==> src/rtl/wtm_accum.sv <==
// Product accumulator for the Wallace-tree multiplier datapath.
// Sums N_TERMS unsigned products, then holds the result until the consumer takes it.
module wtm_accum #(
  parameter int unsigned N_TERMS = 4,
  parameter int unsigned ACC_W   = 11
) (
  input  logic             clock,
  input  logic             reset,
  input  logic             in_valid,
  output logic             in_ready,
  input  logic [9:0]       product,
  input  logic             prod_cout,
  input  logic             clear,
  output logic [ACC_W-1:0] sum,
  output logic             sum_valid,
  input  logic             sum_ready,
  output logic             overflow,
  output logic [3:0]       count
);

  localparam logic [0:0] ST_ACCUM = 1'b0;
  localparam logic [0:0] ST_HOLD  = 1'b1;
  localparam logic [3:0] LAST_IDX = 4'(N_TERMS - 1);

  logic [0:0]       state;
  logic [ACC_W-1:0] acc;
  logic             ovf;
  logic [3:0]       cnt;
  logic [ACC_W:0]   add_full;
  logic             accept;

  assign accept   = in_valid && (state == ST_ACCUM);
  // Extra top bit of the adder captures the carry out of the accumulator.
  assign add_full = {1'b0, acc} + {{(ACC_W + 1 - 10){1'b0}}, product};

  always_ff @(posedge clock) begin
    if (reset || clear) begin
      state <= ST_ACCUM;
      acc   <= '0;
      ovf   <= 1'b0;
      cnt   <= '0;
    end else begin
      case (state)
        ST_ACCUM: begin
          if (accept) begin
            acc <= add_full[ACC_W-1:0];
            ovf <= ovf | add_full[ACC_W] | prod_cout;
            cnt <= cnt + 4'd1;
            if (cnt == LAST_IDX) state <= ST_HOLD;
          end
        end
        ST_HOLD: begin
          if (sum_ready) begin
            state <= ST_ACCUM;
            acc   <= '0;
            ovf   <= 1'b0;
            cnt   <= '0;
          end
        end
        default: state <= ST_ACCUM;
      endcase
    end
  end

  assign in_ready  = (state == ST_ACCUM);
  assign sum_valid = (state == ST_HOLD);
  assign sum       = acc;
  assign overflow  = ovf;
  assign count     = cnt;

endmodule

==> config.mk <==
export PLATFORM = asap7
export DESIGN_NAME = wtm_accum
export DESIGN_NICKNAME = d
export VERILOG_FILES = /design/src/rtl/wtm_accum.sv
export SDC_FILE = /design/constraint.sdc
export NUM_CORES = 1
export LEC_CHECK = 0
export ABC_AREA = 0
export BUFFER_PORTS_ARGS = -buffer_cell BUFx2_ASAP7_75t_R
export CAP_MARGIN = 40
export CORE_AREA = 0.8 0.8 6.9 7.1
export CORNER = BC
export DETAILED_ROUTE_END_ITERATION = 8
export DIE_AREA = 0 0 7.7 7.9
export GPL_TIMING_DRIVEN = 0
export PLACE_DENSITY = 0.86
export SLEW_MARGIN = 20
export SYNTH_ARGS = -nofsm -noshare
export SYNTH_HDL_FRONTEND = slang
export SYNTH_SLANG_ARGS = --single-unit
==> constraint.sdc <==
# times in ps, capacitances in fF
create_clock -name clock -period 290 [get_ports clock]
set_input_delay 0 -clock clock [delete_from_list [all_inputs] [get_ports clock]]
set_output_delay 0 -clock clock [all_outputs]
set_load 1 [all_outputs]
==> flow_metrics.tcl, run 1 <==
set metrics [dict create \
    drv_cap 0 \
    avgSynthCellArea_um2 0.1173 \
    cp.required_ps 327 \
    diodes 0 \
    grt_use_m4_pct 1.598 \
    worstMarginPinSlew_ps 42.99 \
    grt_pass1_wl_um 608 \
    die_y_um 7.900 \
    ys_seq_elements 17 \
    grt_pass1_vias 1588 \
    synth.yosys.seq_area_share_pct 25.47 \
    power.total_mw 0.2252 \
    nFillCells 209 \
    port_buffers 32 \
    fin_hold_ws_ps 2.007 \
    rsz0062_at_grt "no" \
    grt.m3_usage_pct 16.19 \
    post-route-period-util_pct 90.89 \
    gp_congestion 0.5126 \
    use_m2_pct 16.18 \
    irDropWorstVdd_mv 3.134 \
    fin_setup_tns_ps 0 \
    setup_viol 0 \
    synthArstFlopShare_pct 0 \
    layout_common_cells "47 x BUFx2, 22 x INVx1, 17 x DFFHQNx1" \
    p_per_area_nw_per_um2 9344 \
    grt_busiest_layer "M3" \
    synth_comb_area_leader "simple AND/OR/NAND/NOR gates" \
    hp-class "in2reg" \
    start_util_pct 51.82 \
    worstSetupStartpointType "register" \
    cts_inserted_buffers 3 \
    routed_wl_um 365 \
    synth_xor_area_share_pct 8.240 \
    final_core_utilization_pct 64.17 \
    clk_pin_slew_ps 24 \
    synth_ff_type "DFFHQNx1" \
    grt.total_usage_pct 7.844 \
    status "completed" \
    drtIter0Drc 43 \
    place_hpwl_um 282.2 \
    critPathSlowestCell "DFFHQNx1" \
    end_kind "register" \
    synthAdderAreaFrac_pct 4.419 \
    rows 23 \
    grt-ovfl-total 0 \
    syn_area_um2 19.46 \
    ctsResizeCount 0 \
    vias_per_cell 6.349 \
    criticalPathCategory "reg2reg" \
    root_buffer "BUFx2" \
    clk_latency_ps 34 \
    synth_compound_area_share_pct 24.72 \
    fmax_mhz 3794 \
    die-area_um2 60.83 \
    cts_sinks 17 \
    post-route-min-period_ps 263.6 \
    synth_fp_nets 183 \
    area_delta_synth_final_pct 23.82 \
    grt_max_degree 11 \
    fin_nets 227 \
    crit_path_max_incr_delay_ps 46 \
    wire_per_inst_um 1.431 \
    drc 0 \
    cpMostUsedCell "INVx1" \
    drtPass1Iterations 2 \
    die-width_um 7.700 \
    arrival_ps 301 \
    relSlewSlack_pct 86.56 \
    crit_chain "INVx1 -> AND2x2 -> FAx1 -> INVx1 -> MAJx2 -> AO221x1 -> OA211x2 -> OR3x2 -> AO32x1 -> AO21x1 -> BUFx2" \
    cts_htree_levels 1 \
    yosysUniqueCellTypes 32 \
    cts_setup_buffers 0 \
    num_vias 1619 \
    drive_gt1_share_pct 47.85 \
    placeableCoreArea_um2 37.56 \
    final_max_slew_viol_count 0 \
    cp_max_fo 5 \
    skew_ps 2.163 \
    cts_tree "done" \
    synthCells 166 \
    ios 34 \
    clk_path_buf_depth 2 \
    final_common_cell "BUFx2" \
    synth-warning-count 1 \
    ant_nets 0 \
    finalHoldViolCount 0 \
    leakage_nw 16.04 \
    synth_simple_gate_area_share_pct 28.69 \
]
==> cell families after synthesis <==
| group | after synthesis |
|---|---|
| compound gates | 41 |
| buf+inv | 31 |
| fa+ha+maj | 6 |
| xor+xnor | 10 |
| flops | 17 |
| simple gates | 61 |
==> cell usage after synthesis (all sizes together) (4+ instances only) <==
master / instances / area share [%]
INV: 25 / 6.1
DFFHQN: 17 / 25
AND2: 16 / 7.2
AO21: 10 / 4.5
AND3: 9 / 4.0
NAND2: 8 / 3.6
OA21: 8 / 4.2
OR3: 7 / 3.2
AO32: 6 / 3.6
BUF: 6 / 2.3
NOR2: 6 / 2.7
XNOR2: 6 / 4.9
AND4: 5 / 2.6
MAJ: 5 / 3.4
AO22: 4 / 2.7
XOR2: 4 / 3.3
==> report_power, final <==
group / switching, mW / internal (mW) / leakage [nW]
logic: 0.0292 / 0.0331 / 12.9
registers: 0.00289 / 0.0914 / 2.79
clock network: 0.0313 / 0.0373 / 0.359
total: 0.0634 / 0.162 / 16.0
==> sequential cells by signal, indices dropped and copies added, names as in the netlist <==
| name | flops |
|---|---|
| sum | 11 |
| overflow | 1 |
| sum_valid | 1 |
| count | 4 |
==> metrics by stage <==
stage / std cells / setup WS (ps) / cell area [um2]
6_report: 255 / 26.41 / 24.10
5_1_grt: 255 / 15.71 / 24.10
4_1_cts: 255 / 25.78 / 24.10
3_5_place_dp: 244 / 25.88 / 23.14
3_3_place_gp: 244 / 26.94 / 23.14
2_1_floorplan: 166 / 33.81 / 19.46
==> critical path, delay by kind of cell, from the launching register on <==
kind / cells / cell delay [ps]
compound gates: 4 / 91
simple gates: 2 / 48
flops: 1 / 46
fa+ha+maj: 2 / 44
buf+inv: 3 / 36
==> what timing repair did <==
item	4_1_cts	5_1_grt
setup endpoints to repair	0	0
endpoints found under the hold margin	6	0
hold buffers	7	0
==> worst paths after layout <==
path	start	to	slack, ps	cells after the start
worst max-delay path	sum[0]$_SDFFE_PP0P_	sum[10]$_SDFFE_PP0P_	26	11
worst min register to register	sum[1]$_SDFFE_PP0P_	sum[1]$_SDFFE_PP0P_	49	2
worst min-delay path	product[2]	sum[2]$_SDFFE_PP0P_	2	4
worst max register to register	sum[0]$_SDFFE_PP0P_	sum[10]$_SDFFE_PP0P_	26	11
==> routing by layer <==
metal / share of wire, % / routed length (um)
M7: 0 / 0
M6: 0 / 0
M5: 6.6 / 24
M4: 5.8 / 21
M3: 46 / 169
M2: 41 / 150
==> cell type report <==
type	instances	area, um2	area share (%)
repair buffers	39	2.843	11.80
multi-input cells	118	12.86	53.36
clock buffers	4	0.4520	1.875
well taps	46	1.341	5.566
plain buffers	6	0.4520	1.875
flip-flops and latches	17	4.957	20.57
inverters	25	1.196	4.961
Power figures use the tool's default switching activity.
==> inputs of run 2 (changes only) <==
--- a/config.mk
+++ b/config.mk
@@ -8,13 +8,14 @@
 export ABC_AREA = 0
 export BUFFER_PORTS_ARGS = -buffer_cell BUFx2_ASAP7_75t_R
 export CAP_MARGIN = 40
-export CORE_AREA = 0.8 0.8 6.9 7.1
+export CORE_AREA = 0.8 0.8 8 8.2
 export CORNER = BC
 export DETAILED_ROUTE_END_ITERATION = 8
-export DIE_AREA = 0 0 7.7 7.9
+export DIE_AREA = 0 0 8.8 9
 export GPL_TIMING_DRIVEN = 0
-export PLACE_DENSITY = 0.86
+export PLACE_DENSITY = 0.68
 export SLEW_MARGIN = 20
 export SYNTH_ARGS = -nofsm -noshare
 export SYNTH_HDL_FRONTEND = slang
 export SYNTH_SLANG_ARGS = --single-unit
+export TNS_END_PERCENT = 5
==> flow_metrics.tcl, run 2 (synthesized netlist as in run 1, its figures left out) <==
set metrics [dict create \
    leakage_nw 15.68 \
    fin_nets 225 \
    worstSetupStartpointType "register" \
    grt_use_m4_pct 1.408 \
    power_frac_comb_pct 30.6 \
    port_buffers 32 \
    irDropWorstVdd_mv 1.611 \
    reg2reg_slack_ps 30 \
    p_switching_mw 0.06161 \
    hold_depth 4 \
    setup_viol 0 \
    ant_nets 0 \
    grt.m3_usage_pct 13.65 \
    use_m2_pct 13.94 \
    final_max_slew_viol_count 0 \
    drive_gt1_share_pct 47.34 \
    die-area_um2 79.20 \
    rows 27 \
    clockPowerShare_pct 23.3 \
    hp-class "in2reg" \
    criticalPathCategory "reg2reg" \
    cts_inserted_buffers 3 \
    seq_power_share_pct 46.1 \
    routed_wl_um 400 \
    grt_pass1_vias 1650 \
    fmax_mhz 3845 \
    relSlewSlack_pct 86.09 \
    finalHoldViolCount 0 \
    clk_path_buf_depth 2 \
    largest_reg_flops 11 \
    whs_endpoint "sum[10]$_SDFFE_PP0P_" \
    p_per_area_nw_per_um2 8510 \
    grt.total_usage_pct 6.631 \
    clk_latency_ps 33 \
    grt_busiest_layer "M2" \
    cts_sinks 17 \
    cts_htree_levels 1 \
    cp_max_fo 5 \
    worstMarginPinSlew_ps 44.52 \
    ios 34 \
    arrival_ps 295 \
    placeableCoreArea_um2 52.36 \
    start_util_pct 37.18 \
    post-route-min-period_ps 260.1 \
    area_delta_synth_final_pct 23.45 \
    reg2reg_to "sum[8]$_SDFFE_PP0P_" \
    power_switching_share_pct 30.13 \
    vias_per_cell 6.383 \
    die-width_um 8.800 \
    end_kind "register" \
    drtPass1Iterations 2 \
    worst_slack_ps 29.91 \
    post-route-period-util_pct 89.68 \
    place_hpwl_um 311 \
    reg2reg_from "sum[0]$_SDFFE_PP0P_" \
    placed_area_um2 23.37 \
    grt_max_degree 11 \
    clk_pin_slew_ps 23 \
    drc 0 \
    dpl.cell_count 252 \
    design_area_um2 24.03 \
    grt_pass1_wl_um 670 \
    fin_setup_tns_ps 0 \
    grt-ovfl-total 0 \
    cp.required_ps 325 \
    drv_cap 0 \
    num_vias 1666 \
    multi_input_area_um2 12.86 \
    root_buffer "BUFx2" \
    cts_tree "done" \
    wire_per_inst_um 1.533 \
    final-instance-count-excl-fill 261 \
    nFillCells 315 \
    diodes 0 \
    die_y_um 9 \
    skew_ps 2.012 \
    r2r_cells 10 \
    gp_congestion 0.5148 \
    hold_start "clear" \
    post-place-ws_ps 23.91 \
    rsz0062_at_grt "no" \
    status "completed" \
    p_int_mw 0.1429 \
    seq_area_um2 4.957 \
    final_common_cell "BUFx2" \
    drtIter0Drc 33 \
    layout_common_cells "46 x BUFx2, 22 x INVx1, 17 x DFFHQNx1" \
]
run 2: cell types whose count changed in the layout (fill, tap and decap cells not counted):
cell | before | now
BUFx12 | 1 | 0
BUFx2 | 47 | 46
run 2: final cells by class:
class | instances | share of cell area, %
inverters | 25 | 4.976
repair buffers | 37 | 11.23
well taps | 54 | 6.553
plain buffers | 6 | 1.881
clock buffers | 4 | 1.214
multi-input cells | 118 | 53.52
flip-flops and latches | 17 | 20.63
run 2: layer usage:
metal	wire length, um	vias up
M4	25	27
M6	0	0
M7	0	-
M5	23	0
M1	-	662
M3	190	83
M2	161	894
run 2: through the flow:
stage | util [%] | power (mW) | hold slack [ps]
floorplan | - | 0.1438 | 10.32
global placement | 44.64 | 0.1585 | 25.96
detailed placement | 44.64 | 0.1588 | 25.75
CTS | 45.89 | 0.2053 | 0.2468
global route | 45.89 | 0.2117 | 0.8066
finish | 45.89 | 0.2045 | 1.302
run 2: worst max-delay path by stage:
stage                              startpoint                   to  slack (ps)  cells after the start
after global placement    sum[0]$_SDFFE_PP0P_  sum[8]$_SDFFE_PP0P_          24                     10
after detailed placement  sum[0]$_SDFFE_PP0P_  sum[8]$_SDFFE_PP0P_          24                     10
after global routing      sum[0]$_SDFFE_PP0P_  sum[8]$_SDFFE_PP0P_          23                     10
final                     sum[0]$_SDFFE_PP0P_  sum[8]$_SDFFE_PP0P_          30                     10
after CTS                 sum[0]$_SDFFE_PP0P_  sum[8]$_SDFFE_PP0P_          30                     10
after floorplan           sum[0]$_SDFFE_PP0P_  sum[8]$_SDFFE_PP0P_          34                     10
run 2: worst max-delay path, cell delays in order, from the launching register on:
cell and delay, ps:
DFFHQNx1 46, INVx1 12, AND2x2 18, FAx1 21
INVx1 11, MAJx2 23, AO221x1 25, OA211x2 27
OR3x2 30, AND5x1 22, OR4x1 24
run 2: power by group through the flow:
stage	sequential, mW	clock (mW)	combinational (mW)
after global placement	0.0978	0	0.0607
after detailed placement	0.0979	0	0.0609
after global routing	0.0945	0.0517	0.0656
after CTS	0.0943	0.0484	0.0626
final	0.0943	0.0477	0.0625
after floorplan	0.0976	0	0.0462
run 2: what timing repair did:
item / in CTS / in global routing
endpoints found under the hold margin: 6 / 0
hold buffers: 5 / 0
setup buffers: 0 / 0
resized for setup: 0 / 0
==> inputs of run 3 (changes only) <==
--- a/config.mk
+++ b/config.mk
@@ -10,6 +10,7 @@
 export CAP_MARGIN = 40
 export CORE_AREA = 0.8 0.8 8 8.2
 export CORNER = BC
+export CTS_BUF_LIST = BUFx4_ASAP7_75t_R BUFx8_ASAP7_75t_R
 export DETAILED_ROUTE_END_ITERATION = 8
 export DIE_AREA = 0 0 8.8 9
 export GPL_TIMING_DRIVEN = 0
==> flow_metrics.tcl, run 3 (synthesized netlist as in run 1, its figures left out) <==
set metrics [dict create \
    status "completed" \
    die-width_um 8.800 \
    worstSetupStartpoint "sum[0]$_SDFFE_PP0P_" \
    relSlewSlack_pct 86.09 \
    fin_nets 229 \
    ios 34 \
    placeableCoreArea_um2 52.36 \
    cts_setup_buffers 0 \
    drc 0 \
    grt_max_degree 11 \
    gp_congestion 0.5148 \
    worst_slack_ps 30.19 \
    routed_wl_um 400 \
    layout_common_cells "46 x BUFx2, 22 x INVx1, 17 x DFFHQNx1" \
    root_buffer "BUFx4" \
    place_hpwl_um 311 \
    clk_latency_ps 38 \
    irDropWorstVdd_mv 2.034 \
    area_delta_synth_final_pct 25.55 \
    skew_ps 1.299 \
    worstMarginPinSlew_ps 44.51 \
    finalHoldViolCount 0 \
    p_per_area_nw_per_um2 9023 \
    grt-ovfl-total 0 \
    crit_family "simple AND/OR/NAND/NOR gates" \
    r2r_cells 10 \
    cp_max_fo 5 \
    cts_tree "done" \
    critPathSlowestCell "DFFHQNx1" \
    start_util_pct 37.18 \
    cpMostUsedCell "INVx1" \
    drtIter0Drc 34 \
    num_vias 1682 \
    setup_viol 0 \
    port_buffers 32 \
    leakage_nw 15.99 \
    fin_setup_tns_ps 0 \
    die-area_um2 79.20 \
    p_int_mw 0.1588 \
    cp_num_buf_inv 2 \
    clockPowerShare_pct 28.1 \
    end_kind "register" \
    rsz0062_at_grt "no" \
    post-route-min-period_ps 259.8 \
    worstSetupStartpointType "register" \
    reg2reg_to "sum[8]$_SDFFE_PP0P_" \
    drv_cap 0 \
    largest_reg_flops 11 \
    wire_per_inst_um 1.509 \
    rows 27 \
    post-place-ws_ps 23.91 \
    ant_nets 0 \
    clk_path_buf_depth 2 \
    hold_start "product[0]" \
    p_switching_mw 0.06167 \
    grt_pass1_vias 1660 \
    cts_sinks 17 \
    criticalPathCategory "reg2reg" \
    power_frac_comb_pct 28.9 \
    hold_depth 4 \
    crit_path_max_incr_delay_ps 44 \
    crit_chain "INVx1 -> AND2x2 -> FAx1 -> INVx1 -> MAJx2 -> AO221x1 -> OA211x2 -> OR3x2 -> AND5x1 -> OR4x1" \
    die_y_um 9 \
    final_max_slew_viol_count 0 \
    power_switching_share_pct 27.97 \
    final_core_utilization_pct 46.67 \
    grt_pass1_wl_um 671 \
    drive_gt1_share_pct 48.34 \
    hp-class "in2reg" \
    diodes 0 \
    cts_inserted_buffers 3 \
    post-route-period-util_pct 89.59 \
    final_common_cell "BUFx2" \
    clk_pin_slew_ps 15 \
    drtPass1Iterations 2 \
    fmax_mhz 3849 \
    arrival_ps 298 \
    cp.required_ps 328 \
    reg2reg_from "sum[0]$_SDFFE_PP0P_" \
    fin_hold_ws_ps 0.7497 \
    grt.total_usage_pct 6.631 \
    whs_endpoint "sum[0]$_SDFFE_PP0P_" \
    reg2reg_slack_ps 30 \
    vias_per_cell 6.347 \
    seq_power_share_pct 43.0 \
    cts_htree_levels 1 \
]
## run 3: cell types whose count changed in the layout (fill, tap and decap cells not counted), sizes merged
cell | previous run | this run
BUF | 47 | 51
## run 3: power groups by stage
stage / logic (mW) / registers [mW] / clock network, mW
finish: 0.0637 / 0.0948 / 0.0620
global route: 0.0668 / 0.0949 / 0.0662
CTS: 0.0638 / 0.0948 / 0.0630
detailed placement: 0.0609 / 0.0979 / 0
global placement: 0.0607 / 0.0978 / 0
floorplan: 0.0462 / 0.0976 / 0
## run 3: layout make-up
class	instances	area, um2
repair buffers	41	2.989
multi-input cells	118	12.86
fillers	308	27.92
clock buffers	4	0.4082
well taps	54	1.575
inverters	25	1.196
flip-flops and latches	17	4.957
plain buffers	6	0.4520
## run 3: worst max path at each step
stage / slack [ps] / cells past startpoint / endpoint
2_1_floorplan: 34 / 10 / sum[8]$_SDFFE_PP0P_
3_3_place_gp: 24 / 10 / sum[8]$_SDFFE_PP0P_
3_5_place_dp: 24 / 10 / sum[8]$_SDFFE_PP0P_
4_1_cts: 30 / 10 / sum[8]$_SDFFE_PP0P_
5_1_grt: 23 / 10 / sum[8]$_SDFFE_PP0P_
6_report: 30 / 10 / sum[8]$_SDFFE_PP0P_
## run 3: repair_timing
action                                 in CTS  in global routing
endpoints found under the hold margin      10                  0
resized for setup                           0                  0
hold buffers                                9                  0
## run 3: worst reg2reg max path, delay by kind of cell, from the launching register on
family | cells | stage delay (ps)
adder cells (fa/ha/maj) | 2 | 44
AO/OA/AOI/OAI | 2 | 53
AND/OR/NAND/NOR | 4 | 96
flip-flops | 1 | 44
buffers and inverters | 2 | 23
## run 3: through the flow
step           area, um2  total power [mW]  instances
2_1_floorplan      19.46            0.1438        166
3_3_place_gp       23.37            0.1585        252
3_5_place_dp       23.37            0.1588        252
4_1_cts            24.44            0.2217        265
5_1_grt            24.44            0.2278        265
6_report           24.44            0.2205        265
## run 3: per-layer routing
layer	wire [um]	track usage, %	vias to the layer above	part of all wire [%]
M1	-	-	670	-
M2	162	13.98	900	41
M3	190	13.65	85	48
M4	23	1.252	27	5.8
M5	23	3.358	0	5.8
M6	0	0	0	0
M7	0	0	-	0
